### src/rtl/mm_game_pkg.sv
// Shared game definitions: sequencer states, player encoding and default game sizes.
package mm_game_pkg;

    typedef enum logic [2:0] {
        ST_IDLE,
        ST_TAKE_CODE,
        ST_GUESS,
        ST_ROUND_END,
        ST_GAME_OVER
    } game_state_t;

    localparam logic PLAYER_A = 1'b1;
    localparam logic PLAYER_B = 1'b0;

    localparam int unsigned DEF_MAX_GUESSES = 8;
    localparam int unsigned DEF_ROUNDS      = 4;
    localparam int unsigned DEF_SCORE_W     = 6;
    localparam int unsigned COUNT_W         = 4;
    localparam int unsigned AMOUNT_W        = COUNT_W + 1;

    // Maker alternates A,B,A,B... starting with A in round 0.
    function automatic logic maker_of(input logic [COUNT_W-1:0] round);
        return round[0] ? PLAYER_B : PLAYER_A;
    endfunction

endpackage

### src/rtl/mm_turn_controller_if.sv
// Event inputs and game-status outputs of the turn controller.
interface mm_turn_controller_if #(
    parameter int unsigned SCORE_W = 6
);
    logic               start_btn;
    logic               code_entered;
    logic               guess_entered;
    logic               guess_correct;
    logic               started;
    logic               active_p;
    logic               take_code;
    logic [3:0]         guess_count;
    logic [3:0]         round_num;
    logic [SCORE_W-1:0] score_a;
    logic [SCORE_W-1:0] score_b;
    logic               round_over;
    logic               game_over;
    logic               winner_a;
    logic               winner_b;

    modport master (
        output start_btn, code_entered, guess_entered, guess_correct,
        input  started, active_p, take_code, guess_count, round_num,
               score_a, score_b, round_over, game_over, winner_a, winner_b
    );

    modport slave (
        input  start_btn, code_entered, guess_entered, guess_correct,
        output started, active_p, take_code, guess_count, round_num,
               score_a, score_b, round_over, game_over, winner_a, winner_b
    );
endinterface

### src/rtl/mm_score_keeper.sv
// Two saturating score accumulators plus the registered end-of-game winner compare.
module mm_score_keeper
    import mm_game_pkg::*;
#(
    parameter int unsigned SCORE_W = 6
) (
    input  logic                clk,
    input  logic                reset,
    input  logic                clear,
    input  logic                add_en,
    input  logic                sel,
    input  logic [AMOUNT_W-1:0] amount,
    input  logic                eval,
    output logic [SCORE_W-1:0]  score_a,
    output logic [SCORE_W-1:0]  score_b,
    output logic                winner_a,
    output logic                winner_b
);
    localparam int unsigned SUM_W = SCORE_W + AMOUNT_W;
    localparam logic [SCORE_W-1:0] SCORE_MAX = '1;

    logic [SCORE_W-1:0] sel_score;
    logic [SUM_W-1:0]   sum;
    logic [SCORE_W-1:0] sat_sum;
    logic [SCORE_W-1:0] next_a;
    logic [SCORE_W-1:0] next_b;

    always_comb begin
        sel_score = (sel == PLAYER_A) ? score_a : score_b;
        sum       = SUM_W'(sel_score) + SUM_W'(amount);
        sat_sum   = (sum > SUM_W'(SCORE_MAX)) ? SCORE_MAX : sum[SCORE_W-1:0];
        next_a    = (add_en && sel == PLAYER_A) ? sat_sum : score_a;
        next_b    = (add_en && sel == PLAYER_B) ? sat_sum : score_b;
    end

    // Winner flags use the post-add scores so they are valid on the first GAME_OVER cycle.
    always_ff @(posedge clk) begin
        if (reset || clear) begin
            score_a  <= '0;
            score_b  <= '0;
            winner_a <= 1'b0;
            winner_b <= 1'b0;
        end else begin
            score_a <= next_a;
            score_b <= next_b;
            if (eval) begin
                winner_a <= (next_a >= next_b);
                winner_b <= (next_b >= next_a);
            end
        end
    end

endmodule

### src/rtl/mm_turn_controller.sv
// Game-flow sequencer feeding the role decoder: phases, guess/round counting and scoring.
module mm_turn_controller
    import mm_game_pkg::*;
#(
    parameter int unsigned MAX_GUESSES = DEF_MAX_GUESSES,
    parameter int unsigned ROUNDS      = DEF_ROUNDS,
    parameter int unsigned SCORE_W     = DEF_SCORE_W
) (
    input  logic                 clk,
    input  logic                 reset,
    mm_turn_controller_if.slave  bus
);
    game_state_t        state;
    logic               solved;
    logic [COUNT_W-1:0] guess_count;
    logic [COUNT_W-1:0] round_num;
    logic               started;
    logic               active_p;
    logic               take_code;
    logic               round_over;
    logic               game_over;

    logic [COUNT_W-1:0]  gc_inc;
    logic [COUNT_W-1:0]  rn_inc;
    logic                last_round;
    logic                new_game;
    logic                add_en;
    logic [AMOUNT_W-1:0] amount;

    always_comb begin
        gc_inc     = guess_count + COUNT_W'(1);
        rn_inc     = round_num + COUNT_W'(1);
        last_round = (rn_inc == COUNT_W'(ROUNDS));
        new_game   = bus.start_btn && (state == ST_IDLE || state == ST_GAME_OVER);
        add_en     = (state == ST_ROUND_END);
        amount     = AMOUNT_W'(guess_count) + AMOUNT_W'(!solved);
    end

    mm_score_keeper #(.SCORE_W(SCORE_W)) u_score (
        .clk      (clk),
        .reset    (reset),
        .clear    (new_game),
        .add_en   (add_en),
        .sel      (maker_of(round_num)),
        .amount   (amount),
        .eval     (add_en && last_round),
        .score_a  (bus.score_a),
        .score_b  (bus.score_b),
        .winner_a (bus.winner_a),
        .winner_b (bus.winner_b)
    );

    always_ff @(posedge clk) begin
        if (reset) begin
            state       <= ST_IDLE;
            solved      <= 1'b0;
            guess_count <= '0;
            round_num   <= '0;
            started     <= 1'b0;
            active_p    <= 1'b0;
            take_code   <= 1'b0;
            round_over  <= 1'b0;
            game_over   <= 1'b0;
        end else begin
            round_over <= 1'b0;
            case (state)
                ST_IDLE, ST_GAME_OVER: begin
                    if (bus.start_btn) begin
                        state       <= ST_TAKE_CODE;
                        started     <= 1'b1;
                        take_code   <= 1'b1;
                        active_p    <= PLAYER_A;
                        round_num   <= '0;
                        guess_count <= '0;
                        solved      <= 1'b0;
                        game_over   <= 1'b0;
                    end
                end
                ST_TAKE_CODE: begin
                    if (bus.code_entered) begin
                        state     <= ST_GUESS;
                        take_code <= 1'b0;
                        active_p  <= ~maker_of(round_num);
                    end
                end
                ST_GUESS: begin
                    if (bus.guess_entered) begin
                        guess_count <= gc_inc;
                        solved      <= bus.guess_correct;
                        if (bus.guess_correct || gc_inc == COUNT_W'(MAX_GUESSES)) begin
                            state      <= ST_ROUND_END;
                            round_over <= 1'b1;
                        end
                    end
                end
                ST_ROUND_END: begin
                    guess_count <= '0;
                    solved      <= 1'b0;
                    round_num   <= rn_inc;
                    if (last_round) begin
                        state     <= ST_GAME_OVER;
                        started   <= 1'b0;
                        take_code <= 1'b0;
                        active_p  <= 1'b0;
                        game_over <= 1'b1;
                    end else begin
                        state     <= ST_TAKE_CODE;
                        take_code <= 1'b1;
                        active_p  <= maker_of(rn_inc);
                    end
                end
                default: state <= ST_IDLE;
            endcase
        end
    end

    assign bus.started     = started;
    assign bus.active_p    = active_p;
    assign bus.take_code   = take_code;
    assign bus.guess_count = guess_count;
    assign bus.round_num   = round_num;
    assign bus.round_over  = round_over;
    assign bus.game_over   = game_over;

endmodule

### src/flat_wrapper.sv
// flat-port wrapper written by rule: the top's interface ports become plain ports
module mm_turn_controller_flat import mm_game_pkg::*;
#(
    parameter int unsigned MAX_GUESSES = DEF_MAX_GUESSES,
    parameter int unsigned ROUNDS      = DEF_ROUNDS,
    parameter int unsigned SCORE_W     = DEF_SCORE_W
)
  (clk, reset, bus_start_btn, bus_code_entered, bus_guess_entered, bus_guess_correct, bus_started, bus_active_p, bus_take_code, bus_guess_count, bus_round_num, bus_score_a, bus_score_b, bus_round_over, bus_game_over, bus_winner_a, bus_winner_b);
  mm_turn_controller_if #(.SCORE_W(SCORE_W)) bus_i ();
  input  logic clk;
  input  logic reset;
  input wire logic [$bits(bus_i.start_btn)-1:0] bus_start_btn;
  input wire logic [$bits(bus_i.code_entered)-1:0] bus_code_entered;
  input wire logic [$bits(bus_i.guess_entered)-1:0] bus_guess_entered;
  input wire logic [$bits(bus_i.guess_correct)-1:0] bus_guess_correct;
  output wire logic [$bits(bus_i.started)-1:0] bus_started;
  output wire logic [$bits(bus_i.active_p)-1:0] bus_active_p;
  output wire logic [$bits(bus_i.take_code)-1:0] bus_take_code;
  output wire logic [$bits(bus_i.guess_count)-1:0] bus_guess_count;
  output wire logic [$bits(bus_i.round_num)-1:0] bus_round_num;
  output wire logic [$bits(bus_i.score_a)-1:0] bus_score_a;
  output wire logic [$bits(bus_i.score_b)-1:0] bus_score_b;
  output wire logic [$bits(bus_i.round_over)-1:0] bus_round_over;
  output wire logic [$bits(bus_i.game_over)-1:0] bus_game_over;
  output wire logic [$bits(bus_i.winner_a)-1:0] bus_winner_a;
  output wire logic [$bits(bus_i.winner_b)-1:0] bus_winner_b;
  assign bus_i.start_btn = bus_start_btn;
  assign bus_i.code_entered = bus_code_entered;
  assign bus_i.guess_entered = bus_guess_entered;
  assign bus_i.guess_correct = bus_guess_correct;
  assign bus_started = bus_i.started;
  assign bus_active_p = bus_i.active_p;
  assign bus_take_code = bus_i.take_code;
  assign bus_guess_count = bus_i.guess_count;
  assign bus_round_num = bus_i.round_num;
  assign bus_score_a = bus_i.score_a;
  assign bus_score_b = bus_i.score_b;
  assign bus_round_over = bus_i.round_over;
  assign bus_game_over = bus_i.game_over;
  assign bus_winner_a = bus_i.winner_a;
  assign bus_winner_b = bus_i.winner_b;
  mm_turn_controller #(.MAX_GUESSES(MAX_GUESSES), .ROUNDS(ROUNDS), .SCORE_W(SCORE_W)) u_core (.clk(clk), .reset(reset), .bus(bus_i));
endmodule
### config.mk
export PLATFORM = ihp-sg13g2
export DESIGN_NAME = mm_turn_controller_flat
export DESIGN_NICKNAME = d
export VERILOG_FILES = /design/src/rtl/mm_game_pkg.sv /design/src/rtl/mm_turn_controller_if.sv /design/src/rtl/mm_score_keeper.sv /design/src/rtl/mm_turn_controller.sv /design/src/flat_wrapper.sv
export SDC_FILE = /design/constraint.sdc
export NUM_CORES = 1
export LEC_CHECK = 0
export ABC_AREA = 1
export ABC_CLOCK_PERIOD_IN_PS = 5440
export BUFFER_PORTS_ARGS = -buffer_cell sg13g2_buf_4
export CAP_MARGIN = 20
export CORE_MARGIN = 25
export CORE_UTILIZATION = 49
export CTS_BUF_LIST = sg13g2_buf_16
export DETAILED_ROUTE_END_ITERATION = 12
export GPL_TIMING_DRIVEN = 0
export PLACE_DENSITY = 0.71
export SLEW_MARGIN = 10
export SYNTH_ARGS = -nofsm -noshare
export SYNTH_HDL_FRONTEND = slang
export SYNTH_SLANG_ARGS = --single-unit
### constraint.sdc
create_clock -name clk -period 5.44 [get_ports clk]
set_clock_uncertainty 0.2 [all_clocks]
set_input_delay 1.36 -clock clk [delete_from_list [all_inputs] [get_ports clk]]
set_output_delay 1.36 -clock clk [all_outputs]
set_load 0.05 [all_outputs]
==> results.cfg <==
[status]
run_status = complete, no violations

[die]
core.rowCount = 22
core_area_sq_mm = 0.00707
top_level_ports = 33
die_height_microns = 136
initial_utilization = 0.509
die_w_microns = 136
tapCellCount = 0
die_area_sq_mm = 0.0184

[cts]
root_buffer = buf_16
worst_skew_pair_latency_ns = 0.16
cts_post_setup_buffers_inserted = 0
clock_tree.buffer_depth = 2
clkSinkCount = 31
ctsHtreeMaxLevel = 3
tritoncts = done
cts_buffers = 9
holdBufCountCts = 0
path_clk_slew_ns = 0.02
cts_resized = 0

[finish]
finish.net_count = 372
layout-drive-gt1-share = 0.156
post-route-cell-area_sq_mm = 0.00473
syn_to_final_growth_pct = 31.5
layout_common_cells = nand2_1 (81), inv_1 (38), nor2_1 (38), buf_4 (33)
mostFrequentLayoutCell = nand2_1
n_fill_cell = 382
count_of_inserted_antenna_diode_cells = 0

[hold_path]
hold_path_startpoint = u_core.bus.game_over
min_delay_path_depth = 2
terminating_pin_of_the_worst_hold_path = u_core.bus.game_over
worst_hold_path_type = reg2reg

[timing]
report.final.hold_viol_count = 0
finalSetupViolCount = 0
min_period_ns = 2.43
rsz0062_at_grt = false
fin_tns_setup_ns = 0
achievable-frequency_ghz = 0.412
maxSlewViolCount = 0
tightest_slew_ns = 0.226
final_min_period_over_clock_period = 0.446
drv_fanout = 0
worst_slack_ns = 3.01
timing.slew.headroom = 0.910

[power_and_ir_drop]
p_sw_uw = 211
internal_power_uw = 642
ir_worst_vdd_mv = 5.10
power.share.sequential = 0.412
leak_pwr_uw = 0.173
power.density_mw_per_mm2 = 181
part_of_the_power_in_combinational_logic = 0.210
clock_power_share = 0.378
switching_fraction_of_total_power = 0.247

[setup_path]
timing.rr.end = u_core.u_score.winner_a
critPathCaptureType = flip-flop
cpMaxStageDelayCell = buf_1
r2r-start = u_core.bus.round_num[0]
critical_path_required_ns = 5.27
timing.critical_path.from_type = input pin
critical-path-top-cell-by-count = nor2_1
timing_worst_setup_path_type = in2reg
r2r_cells = 21
path_cells = buf_4 > inv_1 > nor2_1 > nor2_1 > inv_1 > buf_1 > buf_1 > nor2_1
cp_slowest_stage_delay_ns = 0.21
r2r_slack_ns = 3.08
critPathArrivalTime_ns = 2.26
worstPathMaxFanout = 8

[global_route]
grt_max_degree = 9
wire_length_of_the_first_global_routing_pass_mm = 11.6
grt_use_total = 0.0570
number_of_global_route_vias_before_repair = 1944
grt_antenna_before_repair = 0
global_route.overflow_total = 0

[synth]
ys_ff_latch = 31
ys.warnings.count = 1
mappedNetlistArea_sq_mm = 0.00359
synth_area_per_cell_sq_um = 12.5
syn_inst = 288
synth-seq-area-share = 0.423
synth_cell_type_count = 24

[drt]
wire_per_inst_microns = 19.9
drt-total-wl_mm = 7.25
drt_pass1_iterations = 4
post-route-drc-count = 0
detail_route.iter0.violations = 57
antenna_violating_nets_post_route = 0
detailroute.via_count = 1925
detail_route.vias_per_cell = 5.27

[placement]
post_dp_cell_area_sq_mm = 0.00431
placement.io_buffers = 32
hpwl_after_detailed_placement_mm = 5.70
pre_cts_slack_ns = 2.83
gp_congestion = 0.498

[flow_run]
maxCapViolCount = 0
stage by stage:
stage	utilization	total power (uW)	cells	hold slack, ns
after global routing	0.669	893	365	0.126
after detailed placement	0.610	532	355	0.102
after CTS	0.669	859	365	0.108
after global placement	0.605	527	350	0.0895
after floorplan	-	480	318	0.0894
final	0.669	853	365	0.104
cells in the mapped netlist:
library cell | count | area share
xnor2_1 | 6 | 0.024
nor2b_1 | 4 | 0.010
a21oi_1 | 24 | 0.061
and3_1 | 1 | 0.0035
nand2b_1 | 9 | 0.023
buf_2 | 1 | 0.0025
nor4_1 | 1 | 0.0030
xor2_1 | 1 | 0.0040
nor2b_2 | 2 | 0.0071
buf_4 | 1 | 0.0040
buf_8 | 1 | 0.0066
dfrbpq_1 | 31 | 0.42
nand2_2 | 9 | 0.027
nand3b_1 | 1 | 0.0035
nor3_1 | 3 | 0.0076
buf_1 | 2 | 0.0040
nand3_1 | 15 | 0.038
inv_1 | 37 | 0.056
nand2_1 | 81 | 0.16
tiehi | 1 | 0.0020
a22oi_1 | 3 | 0.0091
nor2_2 | 2 | 0.0061
nor2_1 | 38 | 0.077
o21ai_1 | 14 | 0.035
cell type report:
| class | count | area [sq um] | area share |
|---|---|---|---|
| repair buffers | 37 | 501 | 0.106 |
| tie cells | 31 | 225 | 0.0476 |
| inverters | 37 | 201 | 0.0426 |
| clock buffers | 9 | 408 | 0.0864 |
| clock inverters | 1 | 5.44 | 0.00115 |
| multi-input cells | 214 | 1810 | 0.382 |
| flip-flops and latches | 31 | 1520 | 0.321 |
| plain buffers | 5 | 61.7 | 0.0131 |
critical path, delay by kind of cell:
| family | cells | cell delay (ns) |
|---|---|---|
| buffers and inverters | 5 | 0.57 |
| AND/OR/NAND/NOR | 3 | 0.33 |
metal layers:
layer / wire length, microns / track usage / up-vias
Metal1: - / - / 1057
Metal2: 3670 / 0.137 / 839
Metal3: 3410 / 0.0954 / 29
Metal4: 172 / 0 / 0
Metal5: 0 / 0 / -
logic make-up after synthesis:
family,Yosys count,share of synthesized area
buffers and inverters,42,0.0732
and+or+nand+nor,166,0.369
DFF,31,0.423
other,1,0.00202
xor gates and xnor gates,7,0.0283
AOI/OAI and AO/OA,41,0.105
power groups by stage:
| stage | logic (uW) | registers [uW] | clock network (uW) |
|---|---|---|---|
| final | 179 | 352 | 323 |
| after global routing | 201 | 354 | 337 |
| after CTS | 179 | 352 | 328 |
| after detailed placement | 178 | 354 | 0 |
| after global placement | 174 | 353 | 0 |
| after floorplan | 102 | 378 | 0 |
worst max-delay path by stage:
stage	from	to	slack (ns)	cells past startpoint
2_1_floorplan	bus_start_btn	u_core.u_score.score_a[1]	3.27	6
3_3_place_gp	bus_start_btn	u_core.u_score.score_b[1]	2.94	7
3_5_place_dp	bus_start_btn	u_core.u_score.score_b[0]	2.83	8
4_1_cts	bus_start_btn	u_core.u_score.score_b[4]	2.99	8
5_1_grt	u_core.bus.round_num[0]	u_core.u_score.winner_a	2.85	22
6_report	bus_start_btn	u_core.u_score.score_b[4]	3.01	8
registers in the layout (all words and copies together), names as in the netlist:
signal                   flops
u_core.bus.active_p          1
u_core.bus.game_over         1
u_core.bus.guess_count       4
u_core.bus.round_num         4
u_core.bus.round_over        1
u_core.bus.started           1
u_core.bus.take_code         1
u_core.solved                1
u_core.state                 3
u_core.u_score.score_a       6
u_core.u_score.score_b       6
u_core.u_score.winner_a      1
u_core.u_score.winner_b      1
Power figures use the tool's default switching activity.
